This run uses the ASAP7 PDK with modified .lib files. The gates' delay, capacitance and power values were changed, so the results differ from those of the original ASAP7. The other PDK files (.lef, .gds, wire RC) are unchanged.

===== src/rtl/d_phy_slave_adapter_layer_if.sv =====
// Receiver FIFO write port between the D-PHY slave adapter and the CSI slave protocol layer.
// master = adapter (writer), slave = FIFO side.
interface d_phy_slave_adapter_layer_if;
    logic       wr;
    logic [7:0] data;
    logic       sop;
    logic       eop;
    logic       full;

    modport master (output wr, data, sop, eop, input full);
    modport slave  (input wr, data, sop, eop, output full);
endinterface


===== src/rtl/d_phy_slave_adapter_layer.sv =====
// Single-lane D-PHY receive adapter: follows LP entry into HS, finds the sync byte,
// deserialises one CSI packet framed by its word count and writes it into the receiver FIFO.
module d_phy_slave_adapter_layer #(
    parameter int unsigned T_HS_SETTLE  = 8,
    parameter int unsigned SYNC_TIMEOUT = 64,
    parameter logic [7:0]  SYNC_BYTE    = 8'hB8
) (
    input  logic                               hs_clk,
    input  logic                               rst,
    input  logic                               enable_i,
    input  logic                               lp_dp_i,
    input  logic                               lp_dn_i,
    input  logic                               hs_d_i,
    d_phy_slave_adapter_layer_if.master        fifo,
    output logic                               rx_active_o,
    output logic                               err_sync_o,
    output logic                               err_short_o,
    output logic                               err_ovf_o
);

    localparam int unsigned CntW = 16;

    typedef enum logic [2:0] {
        StStop, StHsRqst, StHsSettle, StSync, StHdr, StPayload, StTrail
    } state_e;

    state_e          state_q, state_d;
    logic [CntW-1:0] cnt_q, cnt_d;
    // Only the 7 most recent bits are kept; the incoming bit completes the byte.
    logic [6:0]      hist_q, hist_d;
    logic [5:0]      dt_q, dt_d;
    logic [7:0]      wc_lo_q, wc_lo_d;
    logic [16:0]     rem_q, rem_d;
    logic            wr_q, wr_d, sop_q, sop_d, eop_q, eop_d, rx_q, rx_d;
    logic [7:0]      data_q, data_d;
    logic            esync_q, esync_d, eshort_q, eshort_d, eovf_q, eovf_d;

    logic [7:0] shifted;
    logic [1:0] lp;
    logic       lp_stop, byte_done, emit, emit_sop, emit_eop;

    always_comb begin
        state_d  = state_q;
        cnt_d    = cnt_q;
        hist_d   = hist_q;
        dt_d     = dt_q;
        wc_lo_d  = wc_lo_q;
        rem_d    = rem_q;
        wr_d     = 1'b0;
        data_d   = data_q;
        sop_d    = 1'b0;
        eop_d    = 1'b0;
        esync_d  = 1'b0;
        eshort_d = 1'b0;
        eovf_d   = 1'b0;
        emit     = 1'b0;
        emit_sop = 1'b0;
        emit_eop = 1'b0;

        shifted   = {hs_d_i, hist_q};
        lp        = {lp_dp_i, lp_dn_i};
        lp_stop   = (lp == 2'b11);
        byte_done = (cnt_q[2:0] == 3'd7);

        unique case (state_q)
            StStop: begin
                if (lp == 2'b01 && enable_i) state_d = StHsRqst;
            end
            StHsRqst: begin
                if (lp == 2'b00) begin
                    state_d = StHsSettle;
                    cnt_d   = '0;
                end else if (lp_dp_i) begin
                    state_d = StStop;
                end
            end
            StHsSettle: begin
                if (lp_stop) begin
                    state_d = StStop;
                end else if (cnt_q == CntW'(T_HS_SETTLE - 1)) begin
                    state_d = StSync;
                    cnt_d   = '0;
                    hist_d  = '0;
                end else begin
                    cnt_d = cnt_q + 1'b1;
                end
            end
            StSync: begin
                if (lp_stop) begin
                    state_d = StStop;
                end else begin
                    hist_d = shifted[7:1];
                    cnt_d  = cnt_q + 1'b1;
                    if (shifted == SYNC_BYTE) begin
                        state_d = StHdr;
                        cnt_d   = '0;
                    end else if (cnt_q == CntW'(SYNC_TIMEOUT - 1)) begin
                        esync_d = 1'b1;
                        state_d = StTrail;
                    end
                end
            end
            StHdr: begin
                if (lp_stop) begin
                    state_d  = StStop;
                    eshort_d = 1'b1;
                end else begin
                    hist_d = shifted[7:1];
                    cnt_d  = cnt_q + 1'b1;
                    if (byte_done) begin
                        emit     = 1'b1;
                        emit_sop = (cnt_q[4:3] == 2'd0);
                        case (cnt_q[4:3])
                            2'd0: dt_d    = shifted[5:0];
                            2'd1: wc_lo_d = shifted;
                            // Payload bytes plus the two CRC bytes.
                            2'd2: rem_d   = {1'b0, shifted, wc_lo_q} + 17'd2;
                            default: begin
                                if (dt_q < 6'h10) begin
                                    emit_eop = 1'b1;
                                    state_d  = StTrail;
                                end else begin
                                    state_d = StPayload;
                                    cnt_d   = '0;
                                end
                            end
                        endcase
                    end
                end
            end
            StPayload: begin
                if (lp_stop) begin
                    state_d  = StStop;
                    eshort_d = 1'b1;
                end else begin
                    hist_d = shifted[7:1];
                    cnt_d  = cnt_q + 1'b1;
                    if (byte_done) begin
                        emit  = 1'b1;
                        rem_d = rem_q - 1'b1;
                        if (rem_q == 17'd1) begin
                            emit_eop = 1'b1;
                            state_d  = StTrail;
                        end
                    end
                end
            end
            StTrail: begin
                if (lp_stop) state_d = StStop;
            end
            default: state_d = StStop;
        endcase

        // A full FIFO drops the byte (and any marker it carried); framing carries on.
        if (emit) begin
            if (fifo.full) begin
                eovf_d = 1'b1;
            end else begin
                wr_d   = 1'b1;
                data_d = shifted;
                sop_d  = emit_sop;
                eop_d  = emit_eop;
            end
        end

        rx_d = (state_d == StHdr) || (state_d == StPayload);
    end

    always_ff @(posedge hs_clk or posedge rst) begin
        if (rst) begin
            state_q  <= StStop;
            cnt_q    <= '0;
            hist_q   <= '0;
            dt_q     <= '0;
            wc_lo_q  <= '0;
            rem_q    <= '0;
            wr_q     <= 1'b0;
            data_q   <= 8'h00;
            sop_q    <= 1'b0;
            eop_q    <= 1'b0;
            rx_q     <= 1'b0;
            esync_q  <= 1'b0;
            eshort_q <= 1'b0;
            eovf_q   <= 1'b0;
        end else begin
            state_q  <= state_d;
            cnt_q    <= cnt_d;
            hist_q   <= hist_d;
            dt_q     <= dt_d;
            wc_lo_q  <= wc_lo_d;
            rem_q    <= rem_d;
            wr_q     <= wr_d;
            data_q   <= data_d;
            sop_q    <= sop_d;
            eop_q    <= eop_d;
            rx_q     <= rx_d;
            esync_q  <= esync_d;
            eshort_q <= eshort_d;
            eovf_q   <= eovf_d;
        end
    end

    assign fifo.wr     = wr_q;
    assign fifo.data   = data_q;
    assign fifo.sop    = sop_q;
    assign fifo.eop    = eop_q;
    assign rx_active_o = rx_q;
    assign err_sync_o  = esync_q;
    assign err_short_o = eshort_q;
    assign err_ovf_o   = eovf_q;

endmodule


===== src/flat_wrapper.sv =====
// flat-port wrapper written by rule: the top's interface ports become plain ports
module d_phy_slave_adapter_layer_flat 
#(
    parameter int unsigned T_HS_SETTLE  = 8,
    parameter int unsigned SYNC_TIMEOUT = 64,
    parameter logic [7:0]  SYNC_BYTE    = 8'hB8
)
  (hs_clk, rst, enable_i, lp_dp_i, lp_dn_i, hs_d_i, rx_active_o, err_sync_o, err_short_o, err_ovf_o, fifo_wr, fifo_data, fifo_sop, fifo_eop, fifo_full);
  d_phy_slave_adapter_layer_if fifo_i ();
  input  logic hs_clk;
  input  logic rst;
  input  logic enable_i;
  input  logic lp_dp_i;
  input  logic lp_dn_i;
  input  logic hs_d_i;
  output logic rx_active_o;
  output logic err_sync_o;
  output logic err_short_o;
  output logic err_ovf_o;
  output wire logic [$bits(fifo_i.wr)-1:0] fifo_wr;
  output wire logic [$bits(fifo_i.data)-1:0] fifo_data;
  output wire logic [$bits(fifo_i.sop)-1:0] fifo_sop;
  output wire logic [$bits(fifo_i.eop)-1:0] fifo_eop;
  input wire logic [$bits(fifo_i.full)-1:0] fifo_full;
  assign fifo_wr = fifo_i.wr;
  assign fifo_data = fifo_i.data;
  assign fifo_sop = fifo_i.sop;
  assign fifo_eop = fifo_i.eop;
  assign fifo_i.full = fifo_full;
  d_phy_slave_adapter_layer #(.T_HS_SETTLE(T_HS_SETTLE), .SYNC_TIMEOUT(SYNC_TIMEOUT), .SYNC_BYTE(SYNC_BYTE)) u_core (.hs_clk(hs_clk), .rst(rst), .enable_i(enable_i), .lp_dp_i(lp_dp_i), .lp_dn_i(lp_dn_i), .hs_d_i(hs_d_i), .fifo(fifo_i), .rx_active_o(rx_active_o), .err_sync_o(err_sync_o), .err_short_o(err_short_o), .err_ovf_o(err_ovf_o));
endmodule

===== config.mk =====
export PLATFORM = asap7
export DESIGN_NAME = d_phy_slave_adapter_layer_flat
export DESIGN_NICKNAME = d
export VERILOG_FILES = /design/src/rtl/d_phy_slave_adapter_layer_if.sv /design/src/rtl/d_phy_slave_adapter_layer.sv /design/src/flat_wrapper.sv
export SDC_FILE = /design/constraint.sdc
export NUM_CORES = 1
export LEC_CHECK = 0
export ABC_AREA = 1
export BC_NLDM_LIB_FILES = /design/modified/asap7sc7p5t_AO_RVT_FF_nldm_211120.lib /design/modified/asap7sc7p5t_INVBUF_RVT_FF_nldm_220122.lib /design/modified/asap7sc7p5t_OA_RVT_FF_nldm_211120.lib /design/modified/asap7sc7p5t_SIMPLE_RVT_FF_nldm_211120.lib /design/modified/asap7sc7p5t_SEQ_RVT_FF_nldm_220123.lib
export BUFFER_PORTS_ARGS = -buffer_cell BUFx2_ASAP7_75t_R
export CAP_MARGIN = 15
export CORE_ASPECT_RATIO = 1.4
export CORE_UTILIZATION = 38
export CORNER = BC
export DETAILED_ROUTE_END_ITERATION = 6
export GPL_ROUTABILITY_DRIVEN = 0
export HOLD_SLACK_MARGIN = 10.0
export PLACE_DENSITY_LB_ADDON = 0.3
export SYNTH_ARGS = -nofsm -noshare
export SYNTH_HDL_FRONTEND = slang
export SYNTH_SLANG_ARGS = --single-unit

===== constraint.sdc =====
# times in ps, capacitances in fF
create_clock -name hs_clk -period 730 [get_ports hs_clk]
set_input_delay 109.5 -clock hs_clk [delete_from_list [all_inputs] [get_ports hs_clk]]
set_output_delay 109.5 -clock hs_clk [all_outputs]
set_load 0.5 [all_outputs]

===== asap7_excerpts/config.mk =====
# Some lines of asap7/config.mk
# The design's config.mk overrides what is set with ?=.
export DONT_USE_CELLS          = *x1p*_ASAP7* *xp*_ASAP7*
export DONT_USE_CELLS          += SDF* ICG*
export PLACE_DENSITY ?= 0.60
export MIN_ROUTING_LAYER       ?= M2
export MIN_CLK_ROUTING_LAYER   ?= M4
export MAX_ROUTING_LAYER       ?= M7

===== asap7_excerpts/tech.lef =====
# Some lines of asap7/lef/asap7_tech_1x_201209.lef
LAYER M1
  TYPE ROUTING ;
  DIRECTION VERTICAL ;
  PITCH 0.036 ;
  WIDTH 0.018 ;
END M1
LAYER M2
  TYPE ROUTING ;
  DIRECTION HORIZONTAL ;
  WIDTH 0.018 ;
  PITCH 0.045 0.036 ;
END M2
LAYER M3
  TYPE ROUTING ;
  DIRECTION VERTICAL ;
  PITCH 0.036 ;
  WIDTH 0.018 ;
END M3
LAYER M4
  TYPE ROUTING ;
  DIRECTION HORIZONTAL ;
  PITCH 0.048 ;
  WIDTH 0.024 ;
END M4
LAYER M5
  TYPE ROUTING ;
  DIRECTION VERTICAL ;
  PITCH 0.048 ;
  WIDTH 0.024 ;
END M5
LAYER M6
  TYPE ROUTING ;
  DIRECTION HORIZONTAL ;
  PITCH 0.064 ;
  WIDTH 0.032 ;
END M6
LAYER M7
  TYPE ROUTING ;
  DIRECTION VERTICAL ;
  PITCH 0.064 ;
  WIDTH 0.032 ;
  TYPE ROUTING ;
  DIRECTION VERTICAL ;
END M7
# Some lines of asap7/lef/asap7sc7p5t_28_R_1x_220121a.lef
SITE asap7sc7p5t
  CLASS CORE ;
  SIZE 0.054 BY 0.270 ;
END asap7sc7p5t

===== asap7_excerpts/setRC.tcl =====
# Some lines of asap7/setRC.tcl
# kohm/um and fF/um, for estimates until the routed wires are extracted.
set_layer_rc -layer M2 -resistance 4.62311E-02 -capacitance 1.84542E-01
set_layer_rc -layer M3 -resistance 3.63251E-02 -capacitance 1.53955E-01
set_layer_rc -layer M4 -resistance 2.03083E-02 -capacitance 1.89434E-01
set_layer_rc -layer M5 -resistance 1.93005E-02 -capacitance 1.71593E-01
set_layer_rc -layer M6 -resistance 1.18619E-02 -capacitance 1.76146E-01
set_layer_rc -layer M7 -resistance 1.25311E-02 -capacitance 1.47030E-01
set_wire_rc -signal -resistance 3.23151E-02 -capacitance 1.73323E-01
set_wire_rc -clock -resistance 5.13971E-02 -capacitance 1.44549E-01

===== asap7_excerpts/modified/cells.lib =====
/* modified .lib (not the original values) */
/* An excerpt, not the whole library; the values are the modified ones that the flow read. It holds,
   for a selection of cell families, the type with the most total area after synthesis (run 1). It
   also covers part of the worst setup path after synthesis (run 1). Delay tables are given for some
   arcs of that path, cut to the rows and columns near its slews and loads. The other tables are
   samples, cut to their first index points. Units and nominal conditions, the same in each file,
   are given once. Everything else is left out. */
/* /design/modified/asap7sc7p5t_AO_RVT_FF_nldm_211120.lib (modified) */
library (asap7sc7p5t_AO_RVT_FF_nldm_211120) {
  delay_model : table_lookup;
  capacitive_load_unit (1,ff);
  leakage_power_unit : "1pW";
  time_unit : "1ps";
  voltage_unit : "1V";
  input_threshold_pct_fall : 50;
  input_threshold_pct_rise : 50;
  nom_voltage : 0.77;
  output_threshold_pct_fall : 50;
  output_threshold_pct_rise : 50;
  slew_lower_threshold_pct_fall : 10;
  slew_lower_threshold_pct_rise : 10;
  slew_upper_threshold_pct_fall : 90;
  slew_upper_threshold_pct_rise : 90;
  lu_table_template (delay_template_7x7_x1) {
    variable_1 : input_net_transition;
    variable_2 : total_output_net_capacitance;
  }
  cell (AO21x1_ASAP7_75t_R) {
    area : 0.08748;
    leakage_power () {
      value : 57.4106;
    }
    pin (Y) {
      direction : output;
      function : "(A1 * A2) + (B)";
      timing () {
        related_pin : "A1";
        timing_sense : positive_unate;
        timing_type : combinational;
        cell_rise (delay_template_7x7_x1) {
          index_1 ("5, 10, 20");
          index_2 ("0.72, 1.44");
          values ( \
            "13.413, 15.8874", \
            "14.3681, 16.8465", \
            "15.9493, 18.4731" \
          );
        }
      }
    }
    pin (A1) {
      direction : input;
      capacitance : 0.663409;
      rise_capacitance : 0.663409;
      fall_capacitance : 0.654409;
    }
    pin (A2) {
      direction : input;
      capacitance : 0.678565;
      rise_capacitance : 0.678565;
      fall_capacitance : 0.678381;
    }
    pin (B) {
      direction : input;
      capacitance : 0.678875;
      rise_capacitance : 0.670695;
      fall_capacitance : 0.678875;
    }
  }
}
/* /design/modified/asap7sc7p5t_INVBUF_RVT_FF_nldm_220122.lib (modified) */
library (asap7sc7p5t_INVBUF_RVT_FF_nldm_211120) {
  lu_table_template (delay_template_7x7_x1) {
    variable_1 : input_net_transition;
    variable_2 : total_output_net_capacitance;
  }
  power_lut_template (power_template_7x7_x1) {
    variable_1 : input_transition_time;
    variable_2 : total_output_net_capacitance;
  }
  cell (BUFx3_ASAP7_75t_R) {
    area : 0.08748;
    leakage_power () {
      value : 90.0208;
    }
    pin (Y) {
      direction : output;
      function : "A";
      timing () {
        related_pin : "A";
        timing_sense : positive_unate;
        timing_type : combinational;
        cell_rise (delay_template_7x7_x1) {
          index_1 ("5, 10");
          index_2 ("1.44, 2.88, 5.76");
          values ( \
            "14.0349, 16.0575, 19.5639", \
            "15.8846, 17.8809, 21.3739" \
          );
        }
      }
    }
    pin (A) {
      direction : input;
      capacitance : 0.742059;
      rise_capacitance : 0.741902;
      fall_capacitance : 0.742059;
    }
  }
  cell (INVx1_ASAP7_75t_R) {
    area : 0.04374;
    leakage_power () {
      value : 29.0284;
    }
    pin (Y) {
      direction : output;
      function : "!A";
      timing () {
        related_pin : "A";
        timing_sense : negative_unate;
        timing_type : combinational;
        cell_rise (delay_template_7x7_x1) {
          index_1 ("40, 80, 160");
          index_2 ("0.72, 1.44, 2.88");
          values ( \
            "16.3315, 21.6945, 30.2314", \
            "21.9507, 29.3142, 40.694", \
            "30.1358, 39.9105, 55.0728" \
          );
        }
      }
      internal_power () {
        related_pin : "A";
        rise_power (power_template_7x7_x1) {
          index_1 ("5, 10, 20");
          index_2 ("0.72, 1.44, 2.88");
          values ( \
            "0.181092, 0.186508, 0.190952", \
            "0.174361, 0.17762, 0.180919", \
            "0.176712, 0.177986, 0.179048" \
          );
        }
      }
    }
    pin (A) {
      direction : input;
      capacitance : 0.779436;
      rise_capacitance : 0.779393;
      fall_capacitance : 0.779436;
    }
  }
  cell (INVx2_ASAP7_75t_R) {
    area : 0.05832;
    pin (Y) {
      direction : output;
      function : "!A";
      timing () {
        related_pin : "A";
        timing_sense : negative_unate;
        timing_type : combinational;
        cell_rise (delay_template_7x7_x1) {
          index_1 ("5, 10, 20");
          index_2 ("1.44, 2.88");
          values ( \
            "6.89654, 9.63752", \
            "8.8512, 12.0263", \
            "11.6451, 15.8807" \
          );
        }
      }
    }
    pin (A) {
      direction : input;
      capacitance : 1.50531;
      rise_capacitance : 1.50422;
      fall_capacitance : 1.50531;
    }
  }
  cell (INVx8_ASAP7_75t_R) {
    area : 0.1458;
    pin (Y) {
      direction : output;
      function : "!A";
      timing () {
        related_pin : "A";
        timing_sense : negative_unate;
        timing_type : combinational;
        cell_fall (delay_template_7x7_x1) {
          index_1 ("40, 80, 160");
          index_2 ("5.76, 11.52");
          values ( \
            "12.9928, 18.4197", \
            "16.0471, 23.1759", \
            "19.2504, 28.6911" \
          );
        }
      }
    }
    pin (A) {
      direction : input;
      capacitance : 5.83838;
      rise_capacitance : 5.83838;
      fall_capacitance : 5.83453;
    }
  }
}
/* /design/modified/asap7sc7p5t_OA_RVT_FF_nldm_211120.lib (modified) */
library (asap7sc7p5t_OA_RVT_FF_nldm_211120) {
  lu_table_template (delay_template_7x7_x1) {
    variable_1 : input_net_transition;
    variable_2 : total_output_net_capacitance;
  }
  cell (OAI21x1_ASAP7_75t_R) {
    area : 0.11664;
    leakage_power () {
      value : 73.2597;
    }
    pin (Y) {
      direction : output;
      function : "(!A1 * !A2) + (!B)";
      timing () {
        related_pin : "A1";
        timing_sense : negative_unate;
        timing_type : combinational;
        cell_rise (delay_template_7x7_x1) {
          index_1 ("5, 10");
          index_2 ("0.72, 1.44, 2.88");
          values ( \
            "11.5124, 14.4055, 20.003", \
            "13.7856, 16.6333, 22.2479" \
          );
        }
      }
    }
    pin (A1) {
      direction : input;
      capacitance : 1.17725;
      rise_capacitance : 1.17725;
      fall_capacitance : 1.16367;
    }
    pin (A2) {
      direction : input;
      capacitance : 1.02497;
      rise_capacitance : 1.02373;
      fall_capacitance : 1.02497;
    }
    pin (B) {
      direction : input;
      capacitance : 1.30995;
      rise_capacitance : 1.30936;
      fall_capacitance : 1.30995;
    }
  }
}
/* /design/modified/asap7sc7p5t_SIMPLE_RVT_FF_nldm_211120.lib (modified) */
library (asap7sc7p5t_SIMPLE_RVT_FF_nldm_250407) {
  lu_table_template (delay_template_7x7) {
    variable_1 : input_net_transition;
    variable_2 : total_output_net_capacitance;
  }
  power_lut_template (power_template_7x7) {
    variable_1 : input_transition_time;
    variable_2 : total_output_net_capacitance;
  }
  cell (AND2x2_ASAP7_75t_R) {
    area : 0.08748;
    cell_leakage_power : 42.9531;
    leakage_power () {
      value : 42.9531;
    }
    pin (Y) {
      direction : output;
      function : "(A * B)";
      timing () {
        related_pin : "A";
        timing_sense : positive_unate;
        timing_type : combinational;
        cell_rise (delay_template_7x7) {
          index_1 ("5, 10");
          index_2 ("1.44, 2.88");
          values ( \
            "22.2829, 26.0984", \
            "23.7702, 27.5821" \
          );
        }
      }
    }
    pin (A) {
      direction : input;
      capacitance : 0.701253;
      rise_capacitance : 0.701253;
      fall_capacitance : 0.687253;
    }
    pin (B) {
      direction : input;
      capacitance : 0.715494;
      rise_capacitance : 0.714412;
      fall_capacitance : 0.715494;
    }
  }
  cell (NAND2x1_ASAP7_75t_R) {
    area : 0.08748;
    cell_leakage_power : 38.7021;
    leakage_power () {
      value : 38.7021;
    }
    pin (Y) {
      direction : output;
      function : "(!A) + (!B)";
      internal_power () {
        related_pin : "B";
        rise_power (power_template_7x7) {
          index_1 ("5, 10, 20");
          index_2 ("0.72, 1.44");
          values ( \
            "0.414387, 0.453059", \
            "0.377946, 0.411498", \
            "0.365062, 0.385134" \
          );
        }
      }
    }
    pin (A) {
      direction : input;
      capacitance : 1.04661;
      rise_capacitance : 1.04661;
      fall_capacitance : 1.01395;
    }
    pin (B) {
      direction : input;
      capacitance : 1.04813;
      rise_capacitance : 1.04657;
      fall_capacitance : 1.04813;
    }
  }
  cell (NAND2x2_ASAP7_75t_R) {
    area : 0.1458;
    pin (Y) {
      direction : output;
      function : "(!A) + (!B)";
      timing () {
        related_pin : "A";
        timing_sense : negative_unate;
        timing_type : combinational;
        cell_rise (delay_template_7x7) {
          index_1 ("10, 20, 40, 80");
          index_2 ("11.52, 23.04, 46.08");
          values ( \
            "21.4307, 35.6684, 64.0456", \
            "24.659, 38.9241, 67.314", \
            "31.1708, 45.4584, 73.8828", \
            "41.7907, 58.5049, 87.0022" \
          );
        }
      }
    }
    pin (A) {
      direction : input;
      capacitance : 2.03612;
      rise_capacitance : 2.03612;
      fall_capacitance : 1.9751;
    }
    pin (B) {
      direction : input;
      capacitance : 2.15511;
      rise_capacitance : 2.15141;
      fall_capacitance : 2.15511;
    }
  }
  cell (NAND3x1_ASAP7_75t_R) {
    area : 0.16038;
    pin (Y) {
      direction : output;
      function : "(!A) + (!B) + (!C)";
      timing () {
        related_pin : "A";
        timing_sense : negative_unate;
        timing_type : combinational;
        cell_fall (delay_template_7x7) {
          index_1 ("20, 40");
          index_2 ("1.44, 2.88, 5.76");
          values ( \
            "9.37459, 12.8339, 18.4451", \
            "11.3573, 15.9306, 23.1182" \
          );
        }
      }
    }
    pin (A) {
      direction : input;
      capacitance : 1.37806;
      rise_capacitance : 1.37378;
      fall_capacitance : 1.37806;
    }
    pin (B) {
      direction : input;
      capacitance : 1.3405;
      rise_capacitance : 1.3405;
      fall_capacitance : 1.29697;
    }
    pin (C) {
      direction : input;
      capacitance : 1.29341;
      rise_capacitance : 1.29341;
      fall_capacitance : 1.2452;
    }
  }
  cell (NOR2x1_ASAP7_75t_R) {
    area : 0.08748;
    cell_leakage_power : 33.0285;
    leakage_power () {
      value : 33.0285;
    }
    pin (Y) {
      direction : output;
      function : "(!A * !B)";
    }
    pin (A) {
      direction : input;
      capacitance : 1.37269;
      rise_capacitance : 1.32647;
      fall_capacitance : 1.37269;
    }
    pin (B) {
      direction : input;
      capacitance : 1.39128;
      rise_capacitance : 1.39128;
      fall_capacitance : 1.38881;
    }
  }
  cell (NOR2x2_ASAP7_75t_R) {
    area : 0.1458;
    pin (Y) {
      direction : output;
      function : "(!A * !B)";
      timing () {
        related_pin : "B";
        timing_sense : negative_unate;
        timing_type : combinational;
        cell_rise (delay_template_7x7) {
          index_1 ("20, 40");
          index_2 ("2.88, 5.76, 11.52, 23.04");
          values ( \
            "16.733, 22.9906, 33.4712, 54.175", \
            "21.1931, 29.3846, 42.1345, 63.159" \
          );
        }
      }
    }
    pin (A) {
      direction : input;
      capacitance : 2.65647;
      rise_capacitance : 2.56886;
      fall_capacitance : 2.65647;
    }
    pin (B) {
      direction : input;
      capacitance : 2.80549;
      rise_capacitance : 2.80549;
      fall_capacitance : 2.80017;
    }
  }
  cell (OR3x1_ASAP7_75t_R) {
    area : 0.08748;
    cell_leakage_power : 53.1489;
    leakage_power () {
      value : 53.1489;
    }
    pin (Y) {
      direction : output;
      function : "(A) + (B) + (C)";
      timing () {
        related_pin : "A";
        timing_sense : positive_unate;
        timing_type : combinational;
        cell_rise (delay_template_7x7) {
          index_1 ("5, 10");
          index_2 ("0.72, 1.44");
          values ( \
            "13.78, 16.6512", \
            "15.7212, 18.5961" \
          );
        }
      }
    }
    pin (A) {
      direction : input;
      capacitance : 0.790971;
      rise_capacitance : 0.790971;
      fall_capacitance : 0.789485;
    }
    pin (B) {
      direction : input;
      capacitance : 0.741956;
      rise_capacitance : 0.727767;
      fall_capacitance : 0.741956;
    }
    pin (C) {
      direction : input;
      capacitance : 0.781984;
      rise_capacitance : 0.766127;
      fall_capacitance : 0.781984;
    }
  }
  cell (TIEHIx1_ASAP7_75t_R) {
    area : 0.04374;
    cell_leakage_power : 0.795658;
    leakage_power () {
      value : 0.795658;
    }
    pin (H) {
      direction : output;
      function : "1";
    }
  }
  cell (XOR2x2_ASAP7_75t_R) {
    area : 0.16038;
    cell_leakage_power : 93.0548;
    leakage_power () {
      value : 93.0548;
    }
    pin (Y) {
      direction : output;
      function : "(A * !B) + (!A * B)";
      timing () {
        related_pin : "A";
        timing_sense : non_unate;
        timing_type : combinational;
        cell_rise (delay_template_7x7) {
          index_1 ("5, 10, 20");
          index_2 ("1.44, 2.88");
          values ( \
            "27.2262, 30.2733", \
            "28.9557, 32.0076", \
            "31.9635, 35.018" \
          );
        }
      }
    }
    pin (A) {
      direction : input;
      capacitance : 1.12528;
      rise_capacitance : 1.03815;
      fall_capacitance : 1.12528;
    }
    pin (B) {
      direction : input;
      capacitance : 1.22237;
      rise_capacitance : 1.22237;
      fall_capacitance : 1.21498;
    }
  }
}
/* /design/modified/asap7sc7p5t_SEQ_RVT_FF_nldm_220123.lib (modified) */
library (asap7sc7p5t_SEQ_RVT_FF_nldm_220123) {
  lu_table_template (delay_template_7x7) {
    variable_1 : input_net_transition;
    variable_2 : total_output_net_capacitance;
  }
  power_lut_template (passive_power_template_7x1) {
    variable_1 : input_transition_time;
  }
  cell (DFFASRHQNx1_ASAP7_75t_R) {
    area : 0.37908;
    leakage_power () {
      value : 118.216;
    }
    pin (QN) {
      direction : output;
      function : "IQN";
      timing () {
        related_pin : "CLK";
        timing_sense : non_unate;
        timing_type : rising_edge;
        cell_fall (delay_template_7x7) {
          index_1 ("5, 10");
          index_2 ("5.76, 11.52, 23.04");
          values ( \
            "96.9906, 123.712, 171.412", \
            "99.6308, 126.351, 174.011" \
          );
        }
      }
    }
    pin (CLK) {
      direction : input;
      capacitance : 0.437742;
      rise_capacitance : 0.437742;
      fall_capacitance : 0.437573;
      internal_power () {
        when : "(!D * !RESETN * !SETN * !QN)";
        rise_power (passive_power_template_7x1) {
          index_1 ("5, 10, 20");
          values ( \
            "0.29436, 0.290101, 0.285975" \
          );
        }
      }
    }
    pin (D) {
      direction : input;
      capacitance : 0.542383;
      rise_capacitance : 0.542383;
      fall_capacitance : 0.539845;
    }
    pin (RESETN) {
      direction : input;
      capacitance : 0.698531;
      rise_capacitance : 0.698531;
      fall_capacitance : 0.696264;
    }
    pin (SETN) {
      direction : input;
      capacitance : 1.01308;
      rise_capacitance : 1.01104;
      fall_capacitance : 1.01308;
    }
    ff (IQN,IQNN) {
      clear : "!SETN";
      clocked_on : "CLK";
      next_state : "!D";
      preset : "!RESETN";
    }
  }
}

# results with the modified .lib
Word level (Yosys, flattened, before mapping)
Cells that the tools add are included.

word-level totals
  output and inout port bits = 15
  flip-flop bits (word level) = 72

cells by class
  eq/ne operators = 27
  muxes and demuxes = 66
  add/sub/neg operators = 3
  reductions and logical operators = 17
  magnitude comparators = 1
  bitwise operators = 2

operator list
  kind                                                                          count
  16-bit two-way mux                                                            10
  17-bit two-way mux                                                            5
  16-bit one-hot mux with 5 select lines                                        1
  3-bit two-way mux                                                             15
  17-bit one-hot mux with 2 select lines                                        1
  1-bit two-way mux                                                             27
  7-bit two-way mux                                                             3
  3-bit one-hot mux with 7 select lines                                         1
  3-bit == test, second input constant                                          6
  16-bit by 2-bit adder with 17-bit output, second input constant               1
  17-bit by 1-bit == test with 1-bit output, second input constant              1
  17-bit by 1-bit subtractor with 17-bit output, second input constant          1
  16-bit by 1-bit adder with 16-bit output, second input constant               1
  16-bit by 3-bit == test with 1-bit output, second input constant              1
  16-bit by 6-bit == test with 1-bit output, second input constant              1
  7-bit one-hot mux with 2 select lines                                         1
  4-bit AND reduction                                                           3
  6-bit AND reduction                                                           2
  2-bit by 1-bit inequality test with 1-bit output, second input constant       5
  2-bit inequality test, second input constant                                  5
  8-bit == test, second input constant                                          1
  3-bit by 2-bit == test with 1-bit output, second input constant               2
  6-bit by 5-bit less-than comparator with 1-bit output, second input constant  1
  3-bit OR reduction                                                            2
  14 further kinds                                                              19

Depth between registers and ports, before layout
Gate-level depths: netlist (run 1).

  depth in word-level cells = 8
  gate-level depth with buffers = 13

Least setup slack after synthesis (run 1)
OpenSTA, ideal clock, no wires.

  path kind = flip-flop to flip-flop
  start point = register u_core.state_q[1]
  end point = register u_core.cnt_q[12]
  arrival time = 283.9 ps
  path buffers = 0
  data required time = 704.5 ps
  clock period less this slack = 309.4 ps
  slack = 420.6 ps
  stages on the path, launching flop included = 12
  setup time = 25.5 ps
  cell sequence = DFFASRHQNx1 > INVx1 > NAND2x1 > NAND2x1 > NAND2x1 > NAND2x2 > INVx8 > NOR2x2 > NAND2x1 > NAND2x1 > NAND3x1 > INVx2

between the ends
  cells in the longest elaborated chain, start to end = 3

RTL lines
  item                                                              RTL line                          source
  start: declaration                                                d_phy_slave_adapter_layer.sv:27   state_e state_q, state_d;
  start signal: assignment                                          d_phy_slave_adapter_layer.sv:171  state_q <= StStop;
  start signal: assignment                                          d_phy_slave_adapter_layer.sv:186  state_q <= state_d;
  3-bit by 1-bit == test with 1-bit output (tied with other cells)  d_phy_slave_adapter_layer.sv:65   unique case (state_q)
  5-bit nonzero test (no line) (tied with other cells)              -
  6-bit AND reduction (no line)                                     -
  end signal: assignment                                            d_phy_slave_adapter_layer.sv:187  cnt_q <= cnt_d;
  end: declaration                                                  d_phy_slave_adapter_layer.sv:28   logic [CntW-1:0] cnt_q, cnt_d;

Parallel ways exist; a longest one is shown, timed or not.
A chain may end at the register's enable or synchronous reset.

Worst setup path in the final report (run 1)
  start point = register u_core.state_q[0]
  end point = register u_core.rem_q[8]

between the ends
  cells in the longest elaborated chain, start to end = 3

RTL lines
  item                                                     RTL line                          source
  3-bit == test                                            d_phy_slave_adapter_layer.sv:65
  2-bit inequality test (no line) (tied with other cells)  -
  6-bit AND reduction (no line)                            -
  end signal: assignment                                   d_phy_slave_adapter_layer.sv:191  rem_q <= rem_d;
  end: declaration                                         d_phy_slave_adapter_layer.sv:33   logic [16:0] rem_q, rem_d;

Parallel ways exist; a longest one is shown, timed or not.

Cells and area after synthesis (run 1), for the excerpt's cell types
instances and area
  library cell      count  area of all instances (sq um)
  DFFASRHQNx1       68     25.777
  NAND2x1           108    9.448
  NAND3x1           41     6.576
  INVx1             92     4.024
  AO21x1            44     3.849
  NOR2x1            32     2.799
  AND2x2            19     1.662
  XOR2x2            10     1.604
  OAI21x1           13     1.516
  NAND2x2           10     1.458
  NOR2x2            9      1.312
  INVx2             9      0.525
  OR3x1             5      0.437
  BUFx3             4      0.350
  INVx8             1      0.146
  TIEHIx1           1      0.044
  other types (20)  73     8.763
  all cells         539    70.290

Worst setup path after synthesis (run 1), arc by arc
OpenSTA, ideal clock, no wires.

launch
  path kind = flip-flop to flip-flop
  launch clock arrival = 0.0 ps

arc by arc
  library cell  timing arc  transitions   input slew (ps)  output load (fF)  cell delay (ps)  output arrival (ps)
  DFFASRHQNx1   CLK -> QN   rise -> fall  0.0              5.94              95.2             95.2
  INVx1         A -> Y      fall -> rise  71.0             2.77              37.5             132.7
  NAND2x1       B -> Y      rise -> fall  46.3             1.83              13.1             145.9
  NAND2x1       B -> Y      fall -> rise  18.2             1.05              10.1             156.0
  NAND2x1       B -> Y      rise -> fall  14.4             4.76              15.1             171.0
  NAND2x2       A -> Y      fall -> rise  26.7             14.37             30.4             201.4
  INVx8         A -> Y      rise -> fall  46.8             9.41              17.1             218.5
  NOR2x2        B -> Y      fall -> rise  22.1             5.85              23.8             242.4
  NAND2x1       B -> Y      rise -> fall  32.6             2.29              13.2             255.5
  NAND2x1       B -> Y      fall -> rise  17.4             1.37              11.0             266.6
  NAND3x1       A -> Y      rise -> fall  21.1             1.51              9.6              276.2
  INVx2         A -> Y      fall -> rise  14.1             0.54              7.7              283.9

end of the path
  arrival time = 283.9 ps
  data required time = 704.5 ps
  slack = 420.6 ps

# results with the modified .lib
==> results of run 1 <==
==> critical path: cells and delay by family (launching register included) <==
family | cells | cell delay (ps)
AOI/OAI and AO/OA | 3 | 70
DFF | 1 | 113
and+or+nand+nor | 1 | 82
buffers and inverters | 2 | 125
==> cell families (layout without fill, tap and decap cells) <==
| logic type | count (synthesis) | count (layout) | synth area share |
|---|---|---|---|
| simple gates | 244 | 244 | 0.370 |
| buf+inv | 120 | 147 | 0.0927 |
| compound gates | 93 | 93 | 0.140 |
| flops | 68 | 68 | 0.367 |
| xor+xnor | 13 | 13 | 0.0297 |
| other cells | 1 | 68 | 0.000622 |
==> registers in the layout, indices dropped and copies added, names as in the netlist, 2 cells and up <==
name	flops
u_core.wc_lo_q	8
u_core.fifo.data	8
u_core.cnt_q	16
u_core.state_q	3
u_core.hist_q	7
u_core.rem_q	17
u_core.dt_q	2
==> through the flow <==
stage / worst slack [ps] / area (um^2)
5_1_grt: 295 / 78.5
4_1_cts: 307 / 78.5
3_5_place_dp: 312 / 77.1
2_1_floorplan: 421 / 73.2
6_report: 313 / 78.5
3_3_place_gp: 321 / 77.1
==> Yosys cell counts, drive strengths merged (4+ instances only) <==
cell type / n
XOR2: 10
AND3: 12
NOR2: 41
AO21: 44
NAND3: 43
AND2: 19
BUF: 10
NAND2: 118
OA21: 4
OAI21: 13
DFFASRHQN: 68
INV: 110
OR3: 5
AOI21: 18
AO22: 8
==> cell usage in the layout, fill, tap and decap left out, types with 8 or more instances in the layout <==
cell type    Yosys  routed
TIEHIx1          1      68
BUFx2            2      21
NOR2x1          32      32
AOI21x1         18      18
BUFx4            0       9
NOR2x2           9       9
NAND2x1        108     108
NAND2x2         10      10
AND2x2          19      19
DFFASRHQNx1     68      68
AND3x1          12      12
AO21x1          44      44
XOR2x2          10      10
OAI21x1         13      13
INVx1           92      93
NAND3x1         41      41
INVx2            9      12
AO22x1           8       8
==> layer usage <==
| metal | vias up | GRT usage |
|---|---|---|
| M3 | 153 | 0.164 |
| M4 | 36 | 0.0122 |
| M1 | 1783 | - |
| M2 | 2497 | 0.127 |
| M5 | 0 | 0.0195 |
| M7 | - | 0 |
| M6 | 0 | 0 |
==> final cells by class <==
class	instances	area, um^2
fillers	950	104
multi-input cells	350	38.0
flip-flops and latches	68	25.8
inverters	110	5.37
well taps	118	3.44
tie cells	68	2.97
repair buffers	22	1.62
clock buffers	10	1.06
clock inverters	5	0.277
==> worst max path at each step <==
stage	from	endpoint	slack (ps)	cells after the start
final	u_core.state_q[0]	u_core.rem_q[8]	313	6
after global routing	u_core.state_q[0]	u_core.rem_q[8]	295	6
after CTS	u_core.state_q[0]	u_core.rem_q[8]	307	6
after detailed placement	u_core.state_q[0]	u_core.rem_q[8]	312	6
after global placement	u_core.state_q[0]	u_core.rem_q[8]	321	6
after floorplan	u_core.state_q[1]	u_core.cnt_q[12]	421	11
==> power by group through the flow <==
stage	registers [mW]	logic, mW	clock network [mW]
6_report	0.106	0.0788	0.0813
5_1_grt	0.106	0.0830	0.0873
4_1_cts	0.106	0.0791	0.0827
3_5_place_dp	0.108	0.0788	0
3_3_place_gp	0.108	0.0786	0
2_1_floorplan	0.106	0.0704	0
==> flow_metrics.tcl, run 1 <==
set metrics [dict create \
    grt_pass1_wl_mm 2.10 \
    worstMarginPinSlew_ps 185 \
    wl_per_cell_um 1.66 \
    worstHoldStart "fifo_full" \
    r2r_cells 6 \
    finalCritPeriodShare 0.572 \
    fin_util 0.430 \
    clock_tree.root_cell "BUFx4" \
    worstReg2RegEnd "u_core.rem_q[8]" \
    critPathKind "flip-flop to flip-flop" \
    ant_nets 0 \
    arrival_ps 455 \
    fin_nets 636 \
    yosysTopAreaCell "DFFASRHQNx1" \
    clock_latency_ps 58 \
    cpPeakStageDelay_ps 113 \
    combPwrFrac 0.296 \
    m4_length_um 46 \
    wl_m2_um 424 \
    syn_inst 539 \
    clock_skew_ps 3.85 \
    cts-resized-gates 0 \
    crit_slowest_cell "DFFASRHQNx1" \
    path_clk_slew_ps 19 \
    viasPerCell 5.95 \
    die_area_um2 244 \
    vdd_drop_max_mv 0.754 \
    syn_to_final_growth_pct 11.6 \
    first_iter_violations 81 \
    status "finished, final reports clean" \
    cellPowerDensity_nw_per_um2 3390 \
    max_clock_freq_ghz 2.40 \
    drive_gt1_frac 0.180 \
    p_clk_frac 0.306 \
    drcViolationCount 0 \
    cts_buffer_depth 2 \
    num_antenna_cells 0 \
    p_seq_frac 0.397 \
    avgSynthCellArea_um2 0.130 \
    yosysWarnings 1 \
    setup_tns_ps 0 \
    grt_pass1_vias 4527 \
    wirelength_mm 1.24 \
    synth_area_leaders "DFFASRHQNx1 37%, NAND2x1 13%, NAND3x1 9.4%, INVx1 5.7%, AO21x1 5.5%" \
    hold_depth 3 \
    placed_cells 736 \
    vias 4469 \
    async_flop_share 1.00 \
    hold_slack_ps 57.6 \
    synth-seq-area-share 0.367 \
    synth_seq_cells 68 \
    power.leakage_nw 26.6 \
    grt-ovfl-total 0 \
    ys.flop_type "DFFASRHQNx1" \
    track_usage 0.0673 \
    p_sw_frac 0.408 \
    cts_tree "built" \
    hold_viol_final 0 \
    die_height_um 18.1 \
    die_w_um 13.5 \
    postCtsSetupRepairBufs 0 \
    start_util 0.385 \
    cts_max_level 3 \
    port-buffer-count 21 \
    wl_m3_um 736 \
    worstPathRequired_ps 767 \
    holdPathEnd "u_core.err_ovf_o" \
    maxSlewViolCount 0 \
    yosysTopAreaCellShare 0.367 \
    ios 22 \
    max-cap-violations 0 \
    finalPower_mw 0.266 \
    grt_max_degree 69 \
    cts.sinks 68 \
    stdcell_count 751 \
    intPower_mw 0.157 \
    slew_headroom 0.423 \
    hpwl_um 959 \
    regToRegSetupSlack_ps 313 \
    p_sw_mw 0.108 \
    synth_area_um2 70.3 \
    cp-end-kind "flip-flop" \
    top_layer "M5" \
    rows 59 \
    min_path_type "input pin to flip-flop" \
    min_period_ps 417 \
    numCtsBuffers 9 \
    setup_violations 0 \
    cp_cell_sequence "INVx2 -> NAND2x1 -> INVx2 -> AO21x1 -> OAI21x1 -> AO21x1" \
    rsz0062_at_grt "false" \
    worstSetupStartpointType "flip-flop" \
    dr.pass1.iters 4 \
    holdBufCountCts 0 \
    synth_cell_types 36 \
    timing.rr.start "u_core.state_q[0]" \
    coreArea_um2 182 \
    cp_max_fo 23 \
]
Note: power is estimated with default switching activity, not from simulation.
==> inputs of run 2 (changes only) <==
Clock period 730 ps to 360 ps, I/O delays scaled along.
# results with the modified .lib
==> run 2 against run 1 <==
  * Highest routed layer unchanged
  * Combinational power is 110% higher
  * Maximum frequency increased by 26%
  * Via count increased by 0.72%
  * First-iteration DRC count shrank 3.7%
  * Total power grew 110%
  * Sequential share of layout area shrank 0.50 points
  * Critical path depth increased by 4
  * Non-clock buffer count rose by 11
  * Global-route usage is 0.14 points lower
  * Die area did not move
  * Clock skew grew 0.44 ps
  * Largest cell class unchanged
==> flow_metrics.tcl, run 2 (synthesis gave the netlist of run 1 again) <==
set metrics [dict create \
    status "finished, final reports clean" \
    fin_util 0.437 \
    grt_pass1_wl_mm 2.05 \
    grt-ovfl-total 0 \
    place_ws_ps 35.5 \
    setup_ws_ps 28.9 \
    intPower_mw 0.343 \
    vias 4501 \
    hold_slack_ps 12.8 \
    cp-end-kind "flip-flop" \
    min_path_type "input pin to flip-flop" \
    crit_end "u_core.cnt_q[10]" \
    viasPerCell 5.91 \
    grt_max_degree 33 \
    drcViolationCount 0 \
    die_w_um 13.5 \
    grt_pass1_vias 4374 \
    ios 22 \
    critPathKind "flip-flop to flip-flop" \
    layout_common_cells "108 x NAND2x1, 92 x INVx1, 68 x DFFASRHQNx1, 68 x TIEHIx1, 44 x AO21x1" \
    start_util 0.385 \
    place_area_um2 78.0 \
    finalCritPeriodShare 0.920 \
    numCtsBuffers 9 \
    min_period_ps 331 \
    finalPower_mw 0.565 \
    combPwrFrac 0.296 \
    largest_reg_flops 17 \
    p_sw_mw 0.222 \
    vdd_drop_max_mv 2.18 \
    ant_nets 0 \
    first_iter_violations 78 \
    cts_tree "built" \
    p_sw_frac 0.393 \
    max_clock_freq_ghz 3.02 \
    cts.sinks 68 \
    wl_m3_um 770 \
    holdBufCountCts 2 \
    timing.rr.start "u_core.cnt_q[0]" \
    hold_viol_final 0 \
    track_usage 0.0659 \
    setup_violations 0 \
    top_register "u_core.rem_q" \
    largest_registers "u_core.rem_q: 17 flops, u_core.cnt_q: 16 flops" \
    stdcell_count 761 \
    coreArea_um2 182 \
    design_area_um2 79.7 \
    worstMarginPinSlew_ps 135 \
    die_area_um2 244 \
    worstReg2RegEnd "u_core.cnt_q[10]" \
    setup_tns_ps 0 \
    p_seq_frac 0.373 \
    p_clk_frac 0.331 \
    slew_headroom 0.578 \
    worstSetupStartpointType "flip-flop" \
    wirelength_mm 1.26 \
    cts_max_level 3 \
    num_antenna_cells 0 \
    postCtsSetupRepairBufs 0 \
    syn_to_final_growth_pct 13.4 \
    arrival_ps 366 \
    die_height_um 18.1 \
    dr.pass1.iters 4 \
    port-buffer-count 21 \
    fillCellCount 924 \
    regToRegSetupSlack_ps 29 \
    m4_length_um 46 \
    placed_cells 745 \
    final_common_cell "NAND2x1" \
    drive_gt1_frac 0.194 \
    cts_buffer_depth 2 \
    max-cap-violations 0 \
    cts-resized-gates 0 \
    rows 59 \
    clock_latency_ps 58 \
    path_clk_slew_ps 20 \
    r2r_cells 10 \
    fin_nets 647 \
    clock_tree.root_cell "BUFx4" \
    worstPathRequired_ps 395 \
    cp_max_fo 6 \
    maxSlewViolCount 0 \
    rsz0062_at_grt "false" \
    multi_input_area_um2 38.0 \
    wl_per_cell_um 1.66 \
    ff_latch_area_um2 25.8 \
    startpoint "u_core.cnt_q[0]" \
    clock_skew_ps 4.29 \
    cellPowerDensity_nw_per_um2 7090 \
    power.leakage_nw 27.7 \
    wl_m2_um 416 \
    hpwl_mm 1.02 \
]
-- run 2: changes by cell type in the layout (fill, tap and decap cells not counted) --
| cell | previous run | this run |
|---|---|---|
| BUFx6f | 1 | 2 |
| BUFx2 | 21 | 23 |
| BUFx3 | 1 | 9 |
| INVx2 | 12 | 11 |
| INVx1 | 93 | 92 |
| BUFx16f | 0 | 1 |
-- run 2: cell type report --
cell class              instances  area share
clock buffers                  11      0.0174
clock inverters                 3     0.00220
inverters                     110      0.0673
multi-input cells             350       0.476
flip-flops and latches         68       0.324
well taps                     118      0.0432
tie cells                      68      0.0373
repair buffers                 33      0.0328
-- run 2: worst min-delay path by stage --
stage	startpoint	endpoint	slack, ps	cells past startpoint
after floorplan	fifo_full	u_core.err_ovf_o	50	2
after global placement	fifo_full	u_core.err_ovf_o	67	3
after detailed placement	fifo_full	u_core.err_ovf_o	68	3
after CTS	hs_d_i	u_core.fifo.data[7]	12	2
after global routing	hs_d_i	u_core.fifo.data[7]	10	2
final	hs_d_i	u_core.fifo.data[7]	13	2
-- run 2: power by group through the flow --
stage,logic [mW],registers (mW),clock network [mW]
final,0.167,0.211,0.187
after global routing,0.175,0.212,0.197
after CTS,0.167,0.211,0.190
after detailed placement,0.167,0.216,0
after global placement,0.165,0.216,0
after floorplan,0.143,0.216,0
-- run 2: critical path, stage by stage, from the launching register on --
cell	delay, ps
DFFASRHQNx1	104
NOR2x2	33
NAND2x2	26
INVx4	19
NAND2x2	12
NOR2x1	13
NAND2x1	17
AOI21x1	26
NAND2x2	27
INVx4	15
AOI21x1	12
-- run 2: per-layer routing --
metal,global-route usage,up-vias,part of all wire
M3,0.165,141,0.61
M5,0.0181,0,0.024
M4,0.0122,36,0.036
M6,0,0,0
M1,-,1804,-
M7,0,-,0
M2,0.120,2520,0.33
==> inputs of run 3 (changes only) <==
Settings changed: CORE_UTILIZATION 38 to 35, SLEW_MARGIN set to 15.
# results with the modified .lib
==> run 3 against run 2 <==
  * Register-to-register slack is essentially flat
  * Critical path depth is the same
  * Sequential cell count is the same
  * Via count is 0.76% lower
  * Wire length increased by 0.24%
  * Critical path type unchanged
  * Critical endpoint unchanged
==> flow_metrics.tcl, run 3 (synthesis gave the netlist of run 1 again) <==
set metrics [dict create \
    cellPowerDensity_nw_per_um2 7200 \
    final_common_cell "NAND2x1" \
    fillCellCount 1019 \
    timing.rr.start "u_core.cnt_q[0]" \
    setup_tns_ps 0 \
    cp_max_fo 6 \
    drive_gt1_frac 0.197 \
    viasPerCell 5.83 \
    start_util 0.358 \
    die_w_um 14.0 \
    place_ws_ps 34.7 \
    grt_pass1_wl_mm 2.07 \
    finalPower_mw 0.576 \
    cts_tree "built" \
    max-cap-violations 0 \
    cts.sinks 68 \
    worstReg2RegEnd "u_core.cnt_q[10]" \
    arrival_ps 366 \
    crit_slowest_cell "DFFASRHQNx1" \
    dr.pass1.iters 3 \
    startpoint "u_core.cnt_q[0]" \
    hold_viol_final 0 \
    min_path_type "input pin to flip-flop" \
    worstPathRequired_ps 396 \
    cp-end-kind "flip-flop" \
    clock_tree.root_cell "BUFx4" \
    ant_nets 0 \
    rsz0062_at_grt "false" \
    worstMarginPinSlew_ps 147 \
    numCtsBuffers 9 \
    wirelength_mm 1.27 \
    vdd_drop_max_mv 1.84 \
    finalCritPeriodShare 0.917 \
    status "finished, final reports clean" \
    track_usage 0.0622 \
    worstSetupStartpointType "flip-flop" \
    grt_most_used_layer "M3" \
    cp_cell_sequence "NOR2x2 -> NAND2x2 -> INVx4 -> NAND2x2 -> NOR2x1 -> NAND2x1 -> AOI21x1 -> NAND2x2 -> INVx4 -> AOI21x1" \
    largest_registers "u_core.rem_q: 17 flops, u_core.cnt_q: 16 flops" \
    path_clk_slew_ps 19 \
    min_period_ps 330 \
    layout_common_cells "108 x NAND2x1, 91 x INVx1, 68 x DFFASRHQNx1, 68 x TIEHIx1, 44 x AO21x1" \
    maxSlewViolCount 0 \
    hpwl_um 994 \
    m4_usage 0.0115 \
    gr-usage-m2 0.116 \
    top_register "u_core.rem_q" \
    port-buffer-count 21 \
    fin_util 0.407 \
    grt_max_degree 36 \
    worstHoldStart "fifo_full" \
    slew_headroom 0.539 \
    critPathKind "flip-flop to flip-flop" \
    setup_ws_ps 29.8 \
    ios 22 \
    largest_reg_flops 17 \
    m3_usage 0.150 \
    setup_violations 0 \
    wl_per_cell_um 1.65 \
    grt_pass1_vias 4310 \
    die_height_um 18.8 \
    first_iter_violations 81 \
    cts_buffer_depth 2 \
    coreArea_um2 197 \
    crit_path_frequent_cell "NAND2x2" \
    hold_depth 4 \
    holdPathEnd "u_core.err_ovf_o" \
    clock_skew_ps 3.96 \
    syn_to_final_growth_pct 13.7 \
    cts_max_level 3 \
    vias 4467 \
    drcViolationCount 0 \
    rows 61 \
    clock_latency_ps 58 \
    fin_nets 646 \
    num_antenna_cells 0 \
    max_clock_freq_ghz 3.03 \
    grt-ovfl-total 0 \
    cts-resized-gates 0 \
    r2r_cells 10 \
    placed_cells 747 \
    power.leakage_nw 27.7 \
    die_area_um2 262 \
    stdcell_count 766 \
    regToRegSetupSlack_ps 30 \
    cpPeakStageDelay_ps 103 \
]
==> run 3: worst max-delay path: cells and delay by family (launching register included) <==
kind	cells	cell delay (ps)
buffers and inverters	2	34
AND/OR/NAND/NOR	6	129
flip-flops	1	103
AO/OA/AOI/OAI	2	37
==> run 3: cell type report <==
class / count / area (um^2) / area share
Multi-Input combinational cell: 350 / 38.0 / 0.475
Clock inverter: 4 / 0.262 / 0.00328
Tap cell: 122 / 3.56 / 0.0445
Sequential cell: 68 / 25.8 / 0.323
Clock buffer: 12 / 1.46 / 0.0182
Tie cell: 68 / 2.97 / 0.0372
Inverter: 110 / 5.37 / 0.0671
Timing Repair Buffer: 32 / 2.57 / 0.0321
==> run 3: worst max path at each step <==
stage | to | slack (ps) | cells past startpoint
after floorplan | u_core.cnt_q[12] | 51 | 11
after global placement | u_core.cnt_q[5] | 39 | 9
after detailed placement | u_core.cnt_q[10] | 35 | 10
after CTS | u_core.cnt_q[10] | 31 | 10
after global routing | u_core.cnt_q[10] | 20 | 10
final | u_core.cnt_q[10] | 30 | 10
==> run 3: repair_timing <==
action	4_1_cts	5_1_grt
hold buffers	2	1
hold endpoints to repair	16	3
setup buffers	0	0
endpoints found under the setup margin	0	0
==> run 3: through the flow <==
step	cell area (um^2)	hold WS, ps
finish	79.9	20.2
global route	79.9	17.0
CTS	79.8	10.1
detailed placement	78.0	71.4
global placement	78.0	71.3
floorplan	73.2	50.0
==> run 3: power breakdown <==
part           switching [mW]  total (mW)  internal [mW]
clock                   0.102       0.197         0.0955
combinational           0.102       0.166         0.0644
sequential             0.0241       0.212          0.188
==> run 3: metal layers <==
layer	up-vias	wire length (um)
M7	-	0
M6	0	0
M5	0	35
M4	36	44
M3	127	752
M2	2500	434
M1	1804	-
